### config.mk
export PLATFORM = asap7
export DESIGN_NAME = multiplier_datapath
export DESIGN_NICKNAME = d
export VERILOG_FILES = /design/src/rtl/multiplier_datapath.sv
export SDC_FILE = /design/constraint.sdc
export NUM_CORES = 1
export LEC_CHECK = 0
export CELL_PAD_IN_SITES_DETAIL_PLACEMENT = 1
export CELL_PAD_IN_SITES_GLOBAL_PLACEMENT = 2
export CORE_UTILIZATION = 38
export CORNER = BC
export DETAILED_ROUTE_END_ITERATION = 12
export DONT_BUFFER_PORTS = 1
export PLACE_DENSITY = 0.81
export RECOVER_POWER = 100
export SYNTH_ARGS = -nofsm -noshare
export SYNTH_HDL_FRONTEND = slang
export SYNTH_SLANG_ARGS = --single-unit
### constraint.sdc
# times in ps, capacitances in fF
create_clock -name clk -period 220 [get_ports clk]
set_input_delay 11 -clock clk [delete_from_list [all_inputs] [get_ports clk]]
set_output_delay 11 -clock clk [all_outputs]
set_load 0.5 [all_outputs]
### src/rtl/multiplier_datapath.sv
// -----------------------------------------------------------------------------
// multiplier_datapath
//
// Shift-add datapath for an unsigned N x N sequential multiplier. A companion
// sequencer drives one-hot control strobes; this block holds the working
// register {C, A, Q}, the latched multiplicand M and the iteration counter.
// It feeds `register` and `count` back to the sequencer and presents the
// finished product.
//
// Parameters:
//   N   operand width in bits
//   CW  counter width; must be able to hold the value N
//
// Ports:
//   clk            rising-edge clock for all state
//   reset          asynchronous, active-high; clears all state
//   multiplicand   operand M, sampled while RESET is high
//   multiplier     operand Q, sampled while RESET is high
//   RESET          load strobe (sequencer Idle state)
//   ADD            {C,A} <= A + M
//   SHIFT          {C,A,Q} logical right shift by one
//   DECREMENT      count <= count - 1, saturating at 0
//   READY          sequencer Stop state; product is final
//   register       {C, A, Q}; bit 0 is the current multiplier LSB
//   count          remaining iterations
//   product        {A, Q}
//   product_valid  one-cycle pulse when the product register is loaded
//
// Configuration macro: MULT_PRODUCT_REG_EN
//   defined     -> product is registered on the rising edge of READY and
//                  product_valid pulses for one cycle at that load
//   undefined   -> product = {A, Q} combinationally, product_valid = 0,
//                  READY is unused
// -----------------------------------------------------------------------------
module multiplier_datapath #(
  parameter int N  = 4,
  parameter int CW = 3
) (
  input  logic           clk,
  input  logic           reset,
  input  logic [N-1:0]   multiplicand,
  input  logic [N-1:0]   multiplier,
  input  logic           RESET,
  input  logic           ADD,
  input  logic           SHIFT,
  input  logic           DECREMENT,
  input  logic           READY,
  output logic [2*N:0]   register,
  output logic [CW-1:0]  count,
  output logic [2*N-1:0] product,
  output logic           product_valid
);

  // ---------------------------------------------------------------------------
  // Working state
  // ---------------------------------------------------------------------------
  logic          c_q,     c_d;
  logic [N-1:0]  a_q,     a_d;
  logic [N-1:0]  q_q,     q_d;
  logic [N-1:0]  m_q,     m_d;
  logic [CW-1:0] count_q, count_d;

  // N+1-bit sum so the carry out of A lands in C.
  logic [N:0] sum;
  assign sum = {1'b0, a_q} + {1'b0, m_q};

  // ---------------------------------------------------------------------------
  // Next-state logic. Priority is RESET > SHIFT > ADD; DECREMENT runs on its
  // own but is swallowed by a load.
  // ---------------------------------------------------------------------------
  always_comb begin
    // NOTE: every output of this block is given a hold value first, so no
    // path through the if/else chain can leave one unassigned (no latches).
    c_d     = c_q;
    a_d     = a_q;
    q_d     = q_q;
    m_d     = m_q;
    count_d = count_q;

    if (RESET) begin
      c_d     = 1'b0;
      a_d     = '0;
      q_d     = multiplier;
      m_d     = multiplicand;
      count_d = CW'(N);
    end else begin
      if (SHIFT) begin
        // Logical right shift: old C enters A[N-1], A[0] enters Q[N-1].
        {c_d, a_d, q_d} = {1'b0, c_q, a_q, q_q[N-1:1]};
      end else if (ADD) begin
        // Q[0] is not re-checked here; the sequencer gates ADD with it.
        {c_d, a_d} = sum;
      end

      // Saturate at zero so a stray decrement never wraps to 2^CW-1.
      if (DECREMENT && (count_q != '0)) begin
        count_d = count_q - CW'(1);
      end
    end
  end

  // ---------------------------------------------------------------------------
  // State registers
  // ---------------------------------------------------------------------------
  always_ff @(posedge clk or posedge reset) begin
    if (reset) begin
      // NOTE: M is cleared along with the rest so an aborted multiply leaves
      // nothing behind; it is a handful of flops, not a memory array.
      c_q     <= 1'b0;
      a_q     <= '0;
      q_q     <= '0;
      m_q     <= '0;
      count_q <= '0;
    end else begin
      // NOTE: non-blocking assignments here so every register samples the
      // pre-edge values computed above, independent of statement order.
      c_q     <= c_d;
      a_q     <= a_d;
      q_q     <= q_d;
      m_q     <= m_d;
      count_q <= count_d;
    end
  end

  assign register = {c_q, a_q, q_q};
  assign count    = count_q;

  // ---------------------------------------------------------------------------
  // Product presentation
  // ---------------------------------------------------------------------------
`ifdef MULT_PRODUCT_REG_EN
  logic           ready_d;
  logic           capture;
  logic [2*N-1:0] product_q;
  logic           product_valid_q;

  // First cycle of Stop: READY high now, low on the previous cycle.
  assign capture = READY & ~ready_d;

  always_ff @(posedge clk or posedge reset) begin
    if (reset) begin
      ready_d         <= 1'b0;
      product_q       <= '0;
      product_valid_q <= 1'b0;
    end else begin
      ready_d         <= READY;
      product_valid_q <= capture;
      // Holds through the next multiply until the next capture.
      if (capture) begin
        product_q <= {a_q, q_q};
      end
    end
  end

  assign product       = product_q;
  assign product_valid = product_valid_q;
`else
  // READY has no role without the product register.
  logic ready_unused;
  assign ready_unused  = READY;

  assign product       = {a_q, q_q};
  assign product_valid = 1'b0;
`endif

endmodule

# After elaboration in Yosys (flattened, before gate mapping)

Index checks and enable logic that the tools add are counted.

Word-level logic and storage cells: 22
Input bits: 15
Bits in registers: 16
Memories kept: 0
Output and inout port bits: 21
Bits in latches: 0
ROM bits: 0
RAM bits: 0

Muxes and demuxes: 10
Bitwise logic cells: 0
Shift-type cells: 0
Eq/ne operators: 0
Divide/modulo/power cells: 0
Multiply operators: 0
$lt $le $gt $ge: 0
Reduce and logical (&&, ||, !) cells: 5
$add $sub $neg: 2

Operators with widths:

| kind                                              | count |
|---|---|
| 2-to-1 mux 4 bit                                  | 5 |
| 2-to-1 mux 3 bit                                  | 2 |
| nonzero test 3 bit                                | 2 |
| adder 4 x 4 -> 5 bit                              | 1 |
| nonzero test 2 bit                                | 2 |
| 2-to-1 mux 1 bit                                  | 3 |
| subtractor 3 x 1 -> 3 bit (second input constant) | 1 |
| logical AND 1 bit                                 | 1 |

# Depth between registers and ports, before layout

Gate-level depths: netlist of the first run.

Depth after elaboration: 4
Mapped depth: 7
Mapped depth without buffers: 6

# Worst setup path before layout of the first run

No wires, ideal clock.

Kind: reg-to-reg
From: reg m_q[0]
To: reg a_q[2]
Stages on the path, launching flop included: 8
Data arrival time: 172.6 ps
Slack: 32.7 ps
Required time: 205.2 ps
Path buffers: 1
Setup time: 14.8 ps
Clock period less this slack: 187.3 ps
Cell sequence: DFFASRHQNx1 -> BUFx4f -> NOR2x1 -> FAx1 -> XOR2x2 -> AND2x2 -> XNOR2x2 -> OA211x2

Cells in the longest elaborated chain, start to end: 4

RTL lines:

| element                | RTL line | RTL |
|---|---|---|
| start, declared        | 60       | `logic [N-1:0] m_q, m_d;` |
| start signal, assigned | 120      | `m_q <= m_d;` |
| adder 4 x 4 -> 5 bit   | 65       | `assign sum = {1'b0, a_q} + {1'b0, m_q};` |
| 2-to-1 mux 4 bit       | 90       | `end else if (ADD) begin` |
| 2-to-1 mux 4 bit       | 87       | `if (SHIFT) begin` |
| 2-to-1 mux 4 bit       | 80       | `if (RESET) begin` |
| end signal, assigned   | 110      | `a_q <= '0;` |
| end signal, assigned   | 118      | `a_q <= a_d;` |
| end, declared          | 58       | `logic [N-1:0] a_q, a_d;` |

Every way passes these cells. The select of a mux whose other input is x is not followed.
A chain may end at the register's enable or synchronous reset.

# Worst setup path in the final report of the first run

From: reg m_q[1]
To: reg a_q[2]

Same word-level chain as after synthesis.

==> results of run 1 <==
## cell families (layout without fill, tap and decap cells)
kind of cell / Yosys count / after routing / share of synthesized area
flip-flops: 16 / 16 / 0.409
XOR/XNOR: 4 / 4 / 0.0442
AND/OR/NAND/NOR: 29 / 29 / 0.173
adder cells (fa/ha/maj): 3 / 3 / 0.0315
AO/OA/AOI/OAI: 27 / 27 / 0.191
other: 2 / 17 / 0.00590
buffers and inverters: 34 / 56 / 0.146
## through the flow
step | cell area, sq um | power, mW | util
2_1_floorplan | 15.5 | 0.180 | -
3_3_place_gp | 15.5 | 0.173 | 0.421
3_5_place_dp | 15.5 | 0.174 | 0.421
4_1_cts | 18.2 | 0.265 | 0.493
5_1_grt | 18.3 | 0.274 | 0.496
6_report | 18.3 | 0.264 | 0.496
## cell usage after synthesis
| master | number | share of area |
|---|---|---|
| BUFx2 | 12 | 0.059 |
| OA211x2 | 6 | 0.047 |
| TIELOx1 | 1 | 0.0029 |
| BUFx6f | 1 | 0.0098 |
| MAJx2 | 2 | 0.018 |
| INVx2 | 1 | 0.0039 |
| XOR2x2 | 1 | 0.011 |
| BUFx3 | 3 | 0.018 |
| XNOR2x2 | 2 | 0.022 |
| INVx1 | 16 | 0.047 |
| AO21x1 | 9 | 0.053 |
| OR3x1 | 3 | 0.018 |
| AND4x1 | 2 | 0.014 |
| OAI21x1 | 3 | 0.024 |
| NAND2x1 | 15 | 0.088 |
| XNOR2x1 | 1 | 0.012 |
| AND2x2 | 4 | 0.024 |
| OR2x2 | 1 | 0.0059 |
| NOR2x1 | 2 | 0.012 |
| OA21x2 | 8 | 0.055 |
| AND3x1 | 2 | 0.012 |
| TIEHIx1 | 1 | 0.0029 |
| DFFASRHQNx1 | 16 | 0.41 |
| AO222x2 | 1 | 0.012 |
| FAx1 | 1 | 0.014 |
| BUFx4f | 1 | 0.0079 |
## flip-flops by register name, indices dropped and copies added, names as in the netlist
name and cells:
c_q 1, a_q 4, m_q 4, q_q 4, count 3
## worst max path at each step
stage	from	endpoint	slack, ps	cells past startpoint
final	m_q[1]	a_q[2]	27	6
after floorplan	m_q[0]	a_q[2]	33	7
after global placement	m_q[1]	a_q[2]	32	6
after detailed placement	m_q[1]	a_q[2]	30	6
after global routing	m_q[1]	c_q	22	7
after CTS	m_q[1]	a_q[2]	26	6
## cell usage in the layout, fill, tap and decap left out
| master | instances |
|---|---|
| BUFx2 | 38 |
| INVx1 | 16 |
| DFFASRHQNx1 | 16 |
| TIEHIx1 | 16 |
| NAND2x1 | 15 |
| AO21x1 | 9 |
| OA21x2 | 8 |
| OA211x2 | 6 |
| AND2x2 | 4 |
| OR3x1 | 3 |
| OAI21x1 | 3 |
| XNOR2x2 | 2 |
| MAJx2 | 2 |
| AND4x1 | 2 |
| NOR2x1 | 2 |
| AND3x1 | 2 |
| OR2x2 | 1 |
| AO222x2 | 1 |
| XNOR2x1 | 1 |
| INVx2 | 1 |
| XOR2x2 | 1 |
| FAx1 | 1 |
| TIELOx1 | 1 |
| BUFx8 | 1 |
## layer usage
layer  vias up  track usage
M1         409            -
M2         571        0.117
M3          54        0.105
M4          26       0.0203
M5           0       0.0219
M6           0            0
M7           -            0
## layout make-up
| class | count | area [sq um] | share of cell area |
|---|---|---|---|
| Timing Repair Buffer | 35 | 2.55 | 0.139 |
| Multi-Input combinational cell | 63 | 6.52 | 0.356 |
| Tie cell | 17 | 0.744 | 0.0406 |
| Tap cell | 44 | 1.28 | 0.0701 |
| Clock buffer | 4 | 0.394 | 0.0215 |
| Sequential cell | 16 | 6.07 | 0.331 |
| Inverter | 17 | 0.758 | 0.0414 |
## worst min-delay path, cell delays in order
cell and delay (ps):
BUFx2 10, OA21x2 15, BUFx2 12
## timing repair
item	CTS	global route
resized for setup	0	0
endpoints found under the hold margin	32	2
hold buffers	31	2
## power groups by stage
stage | logic [mW] | clock network (mW) | registers (mW)
floorplan | 0.0738 | 0 | 0.106
global placement | 0.0656 | 0 | 0.108
detailed placement | 0.0660 | 0 | 0.108
CTS | 0.0834 | 0.0769 | 0.105
global route | 0.0883 | 0.0794 | 0.106
finish | 0.0834 | 0.0757 | 0.105
==> results.md, run 1 <==
- Share of cells above drive strength 1: 0.428
- Sequential power share: 0.398
- Initial core utilization: 0.402
- Critical path endpoint category: flop
- Critical path peak fanout: 4
- WHS Path Cells: 3
- Avg Inst Size Synth: 0.129 sq um
- Top Layer Used: M5
- # setup viols final: 0
- Synth warn: 1
- Die Height: 8.25 um
- ANT nets after route: 0
- P_leak: 8.90 nW
- Flops & latches, synth: 16
- Gate power share: 0.316
- Hold WC Path Type: primary input to flop
- Synthesized area: 14.8 sq um
- Internal power: 0.180 mW
- Worst Max-Slew Pin Slew: 53.4 ps
- Total grt overflow: 0
- Largest net degree at the start of global routing: 19
- Iteration-0 DRC Markers: 19
- Max-cap violations: 0
- Area grow syn2layout: 23.5%
- GPL Wtd Cong: 0.494
- Wl on M2: 108 um
- Register-to-register setup slack: 27 ps
- Max-slew violation total from the final report: 0
- Hold Path Sink: m_q[1]
- Routed WL per cell: 1.42 um
- Hold slack final: 0.640 ps
- CTS max path bufs: 2
- Syn Inst Count: 115
- Worst EP arrival: 213 ps
- Tmin final: 193 ps
- Post-CTS setup buffer count: 0
- Fin nets: 169
- Final HPWL DP: 193 um
- Setup ws final: 26.6 ps
- Number of placement rows: 22
- Reg2reg start: m_q[1]
- WL final: 279 um
- Placed Cells: 159
- Clock share of power: 0.287
- R2R Path End: a_q[2]
- WS Path Type: flop to flop
- Crit-path cells: INVx1 > FAx1 > XOR2x2 > AND2x2 > XNOR2x2 > OA211x2
- CP bufs+invs: 1
- Hold Vio Cnt, Final: 0
- Crit path required time: 240 ps
- # H-tree levels: 1
- Slew headroom: 0.833
- Final non-filler cell total: 196
- Worst Skew: 2.82 ps
- Pwr Density: 14400 mW/mm^2
- Vias after detailed routing: 1060
- I/O Buffers: 0
- Outcome: finished clean
- Peak VDD IR: 0.00357 V
- Fill cell count: 280
- CTS buffer count: 3
- Hold Startpoint: multiplicand[1]
- Die X-Extent: 8.25 um
- CP startpoint kind: flop
- FF-to-FF path depth: 6
- # IOs: 36
- Fmax: 5170 MHz
- Switching part of the total power: 0.318
- CP max stage delay: 52 ps
- Worst path top cell family by delay: flip-flops
- Die area: 68.0 sq um
- M4 wire length: 23 um
- First-pass GRT wire length: 458 um
- Final period util: 0.879
- CTS root buf: BUFx2
- Vias in the first global route: 1022
- P_sw: 0.0840 mW
- Drt drc: 0
- M3 wire length: 132 um
- CTS tree: done
- Via-per-instance ratio: 5.41
- Reg clk slew, reported paths: 23 ps
- Clock sinks: 16
- RSZ-0062 raised after global routing: false
- Clock Latency Late Sink: 33 ps
- Place WS: 30.4 ps
- Register area share after synthesis: 0.409
- Core area: 36.9 sq um
- 1st-pass router iterations: 2
- Yosys cell types: 26
- Slowest CP cell: DFFASRHQNx1
- Setup TNS Final: 0 ps
- Ant diodes: 0
- Total GRT Usage: 0.0540
Power figures use the tool's default switching activity.
==> inputs of run 2 (changes only) <==
Settings changed: PLACE_DENSITY 0.81 to 0.9.
==> results.md, run 2 (same netlist as run 1, synthesis figures left out) <==
- Setup ws final: 25.6 ps
- M4 wire length: 22 um
- Reg2reg start: m_q[1]
- # H-tree levels: 1
- # IOs: 36
- RSZ-0062 raised after global routing: false
- Most frequent cells in the layout: BUFx2, INVx1, DFFASRHQNx1, TIEHIx1, NAND2x1
- Post-CTS setup buffer count: 0
- Ant diodes: 0
- CTS buffer count: 3
- ANT nets after route: 0
- Post-CTS sizing: 0
- CTS max path bufs: 2
- CP dominant cell by count: MAJx2
- Total GRT Usage: 0.0544
- Worst EP arrival: 216 ps
- Wl on M2: 103 um
- Final HPWL DP: 212 um
- Multi-input gate area in the final layout: 6.52 sq um
- GPL Wtd Cong: 0.504
- M3 wire length: 142 um
- CP bufs+invs: 2
- Die area: 68.0 sq um
- Largest net degree at the start of global routing: 19
- Critical path endpoint category: flop
- Share of cells above drive strength 1: 0.392
- Hold slack final: -1.43 ps
- Clock Latency Late Sink: 32 ps
- Worst path top cell family by delay: adder cells
- Clock sinks: 16
- Die Height: 8.25 um
- CTS root buf: BUFx2
- Fill cell count: 267
- Total grt overflow: 0
- Initial core utilization: 0.402
- Critical path peak fanout: 4
- Max-slew violation total from the final report: 0
- First-pass GRT wire length: 466 um
- Reg area: 6.07 sq um
- Fmax: 5140 MHz
- Crit-path cells: INVx1 > FAx1 > MAJx2 > MAJx2 > NAND2x1 > AND4x1 > BUFx2
- Core area: 36.9 sq um
- Leading cell type in the layout, fill and taps excluded: BUFx2
- Max-cap violations: 0
- Drt drc: 0
- # setup viols final: 0
- Setup TNS Final: 0 ps
- Cts hold-fix bufs: 25
- Failing checks: hold timing
- P_leak: 8.40 nW
- Fin nets: 161
- WS Path Type: flop to flop
- Die X-Extent: 8.25 um
- Via-per-instance ratio: 5.39
- Tmin final: 194 ps
- CP max stage delay: 53 ps
- Vias in the first global route: 1063
- Area grow syn2layout: 18.4%
- Vias after detailed routing: 1007
- Largest regs: a_q (4), m_q (4), q_q (4)
- Slowest CP cell: DFFASRHQNx1
- CP startpoint kind: flop
- Critical Path Start: m_q[1]
- Worst Max-Slew Pin Slew: 100 ps
- Crit path required time: 241 ps
- Slew headroom: 0.686
- Place WS: 29.4 ps
- Number of placement rows: 22
- Worst Skew: 2.40 ps
- Final period util: 0.884
- Pwr Density: 13500 mW/mm^2
- CTS tree: done
- 1st-pass router iterations: 4
- Iteration-0 DRC Markers: 31
- Outcome: finished with violations
- WL final: 284 um
- Routed WL per cell: 1.52 um
- Hold Vio Cnt, Final: 1
- I/O Buffers: 0
- Hold WC Path Type: primary input to asynchronous set/reset pin
- Reg clk slew, reported paths: 20 ps
- Peak VDD IR: 0.00310 V
==> run 2: worst paths after layout <==
kind                            end  slack, ps  depth (start not counted)
max reg2reg                     c_q         26                          7
min                        count[2]         -1                          2
min reg2reg                count[2]         41                          1
max                             c_q         26                          7
max in group asynchronous       c_q        203                          2
min in group clk           count[1]        0.5                          3
==> run 2: stage by stage <==
stage                     cell area (sq um)  utilization  power [mW]  instances  hold slack [ps]
after floorplan                        15.5            -       0.180        130             13.3
after global placement                 15.5        0.421       0.173        159             7.46
after detailed placement               15.5        0.421       0.175        159             8.52
after CTS                              17.6        0.477       0.240        187           0.0791
after global routing                   17.6        0.476       0.246        187            0.693
final                                  17.6        0.476       0.238        187            -1.43
==> run 2: report_power, final <==
part	leakage, nW	internal [mW]	switching [mW]
combinational	6.44	0.0447	0.0359
sequential	1.82	0.0943	0.0111
clock	0.130	0.0186	0.0332
==> run 2: layout make-up <==
cell class | count | share of cell area
Multi-Input combinational cell | 63 | 0.371
Sequential cell | 16 | 0.346
Timing Repair Buffer | 27 | 0.112
Tap cell | 44 | 0.0731
Inverter | 17 | 0.0432
Tie cell | 17 | 0.0424
Clock buffer | 3 | 0.0125
==> run 2: routing by layer <==
layer / global-route usage / part of all wire
M2: 0.107 / 0.36
M3: 0.112 / 0.50
M5: 0.0226 / 0.053
M4: 0.0246 / 0.077
M6: 0 / 0
M7: 0 / 0
==> inputs of run 3 (changes only) <==
Settings changed: CORE_MARGIN from default to 1.2, HOLD_SLACK_MARGIN from default to 12.0.
==> results.md, run 3 (same netlist as run 1, synthesis figures left out) <==
- Outcome: finished clean
- # setup viols final: 0
- Max-slew violation total from the final report: 0
- CTS root buf: BUFx2
- Sequential power share: 0.386
- Die area: 74.8 sq um
- Clock sinks: 16
- Total GRT Usage: 0.0551
- Switching part of the total power: 0.322
- I/O Buffers: 0
- CP dominant cell by count: MAJx2
- 1st-pass router iterations: 4
- # H-tree levels: 1
- First-pass GRT wire length: 533 um
- Setup TNS Final: 0 ps
- Worst path top cell family by delay: adder cells
- Tot Pwr: 0.273 mW
- P_leak: 9.57 nW
- Total grt overflow: 0
- # IOs: 36
- Gate power share: 0.335
- CTS tree: done
- Drt drc: 0
- Post-CTS setup buffer count: 0
- Final non-filler cell total: 211
- Die X-Extent: 8.65 um
- Initial core utilization: 0.406
- Share of cells above drive strength 1: 0.479
- Post-CTS sizing: 0
- Clock Latency Late Sink: 33 ps
- Cts hold-fix bufs: 47
- CP max stage delay: 53 ps
- Vias in the first global route: 1175
- RSZ-0062 raised after global routing: false
- Slowest CP cell: DFFASRHQNx1
- Placed Cells: 159
- Die Height: 8.65 um
- Worst EP arrival: 216 ps
- Core area: 36.6 sq um
- Slew headroom: 0.829
- Worst Skew: 2.07 ps
- Vias after detailed routing: 1119
- ANT nets after route: 0
- Top Layer Used: M5
- Crit path required time: 243 ps
- CTS buffer count: 3
- Hold Vio Cnt, Final: 0
- CP bufs+invs: 2
- CTS max path bufs: 2
- P_sw: 0.0878 mW
- Internal power: 0.185 mW
- WL final: 325 um
- Fin nets: 184
- M4 wire length: 25 um
- Fmax: 5180 MHz
- Area grow syn2layout: 30.9%
- Clock share of power: 0.279
- Reg clk slew, reported paths: 22 ps
- Final HPWL DP: 213 um
- Critical path peak fanout: 4
- Iteration-0 DRC Markers: 21
- Leading cell type in the layout, fill and taps excluded: BUFx2
- CP startpoint kind: flop
- Largest regs: a_q (4), m_q (4), q_q (4)
- Worst Max-Slew Pin Slew: 54.6 ps
- Hold WC Path Type: primary input to flop
- GPL Wtd Cong: 0.470
- M3 wire length: 164 um
- Crit-path cells: INVx1 > FAx1 > MAJx2 > MAJx2 > NAND2x1 > AND4x1 > BUFx2
- Number of placement rows: 22
- Routed WL per cell: 1.54 um
- Peak VDD IR: 0.00341 V
- Most frequent cells in the layout: BUFx2, INVx1, DFFASRHQNx1, TIEHIx1, NAND2x1
- Tmin final: 193 ps
- Wl on M2: 120 um
- Fill cell count: 293
- Max-cap violations: 0
- Final period util: 0.878
- Via-per-instance ratio: 5.30
- Largest net degree at the start of global routing: 19
- Critical path endpoint category: flop
- Pwr Density: 14000 mW/mm^2
- WS Path Type: flop to flop
- Ant diodes: 0
==> run 3: changes by cell type in the layout (fill, tap and decap cells not counted) <==
cell	before	now
BUFx2	30	53
BUFx8	0	1
==> run 3: metrics by stage <==
step / util / worst slack (ps) / cell area (sq um) / hold WS, ps
after detailed placement: 0.425 / 31.1 / 15.5 / 8.37
after floorplan: - / 32.7 / 15.5 / 13.3
after global routing: 0.531 / 21.6 / 19.4 / 12.1
after global placement: 0.425 / 32.5 / 15.5 / 7.64
after CTS: 0.530 / 27.4 / 19.4 / 12.5
final: 0.531 / 26.9 / 19.4 / 13.3
==> run 3: final cells by class <==
cell class	instances	area [sq um]	share of cell area
Inverter	17	0.758	0.0391
Clock buffer	4	0.394	0.0203
Tap cell	44	1.28	0.0661
Multi-Input combinational cell	63	6.52	0.336
Timing Repair Buffer	50	3.65	0.188
Sequential cell	16	6.07	0.313
Tie cell	17	0.744	0.0383
==> run 3: metal layers <==
metal	vias up	track usage
M4	27	0.0227
M1	439	-
M7	-	0
M3	55	0.114
M6	0	0
M2	598	0.112
M5	0	0.0197
==> run 3: final timing paths <==
check / depth (start not counted) / end / slack (ps) / start
worst max-delay path: 7 / c_q / 27 / m_q[1]
worst max register to register: 7 / c_q / 27 / m_q[1]
max in group asynchronous: 5 / a_q[0] / 185 / reset
worst min register to register: 1 / count[2] / 43 / count[2]
worst min-delay path: 4 / m_q[2] / 13 / multiplicand[2]
min in group asynchronous: 5 / count[0] / 23 / reset
==> run 3: power by group through the flow <==
stage / registers (mW) / clock network [mW] / logic [mW]
3_3_place_gp: 0.108 / 0 / 0.0656
5_1_grt: 0.106 / 0.0808 / 0.0963
3_5_place_dp: 0.108 / 0 / 0.0666
4_1_cts: 0.105 / 0.0765 / 0.0912
2_1_floorplan: 0.106 / 0 / 0.0738
6_report: 0.105 / 0.0760 / 0.0913
==> run 3: worst reg2reg max path, delay by kind of cell (launching register included) <==
family	cells	stage delay, ps
buf+inv	2	30
flops	1	53
fa+ha+maj	3	70
simple gates	2	30
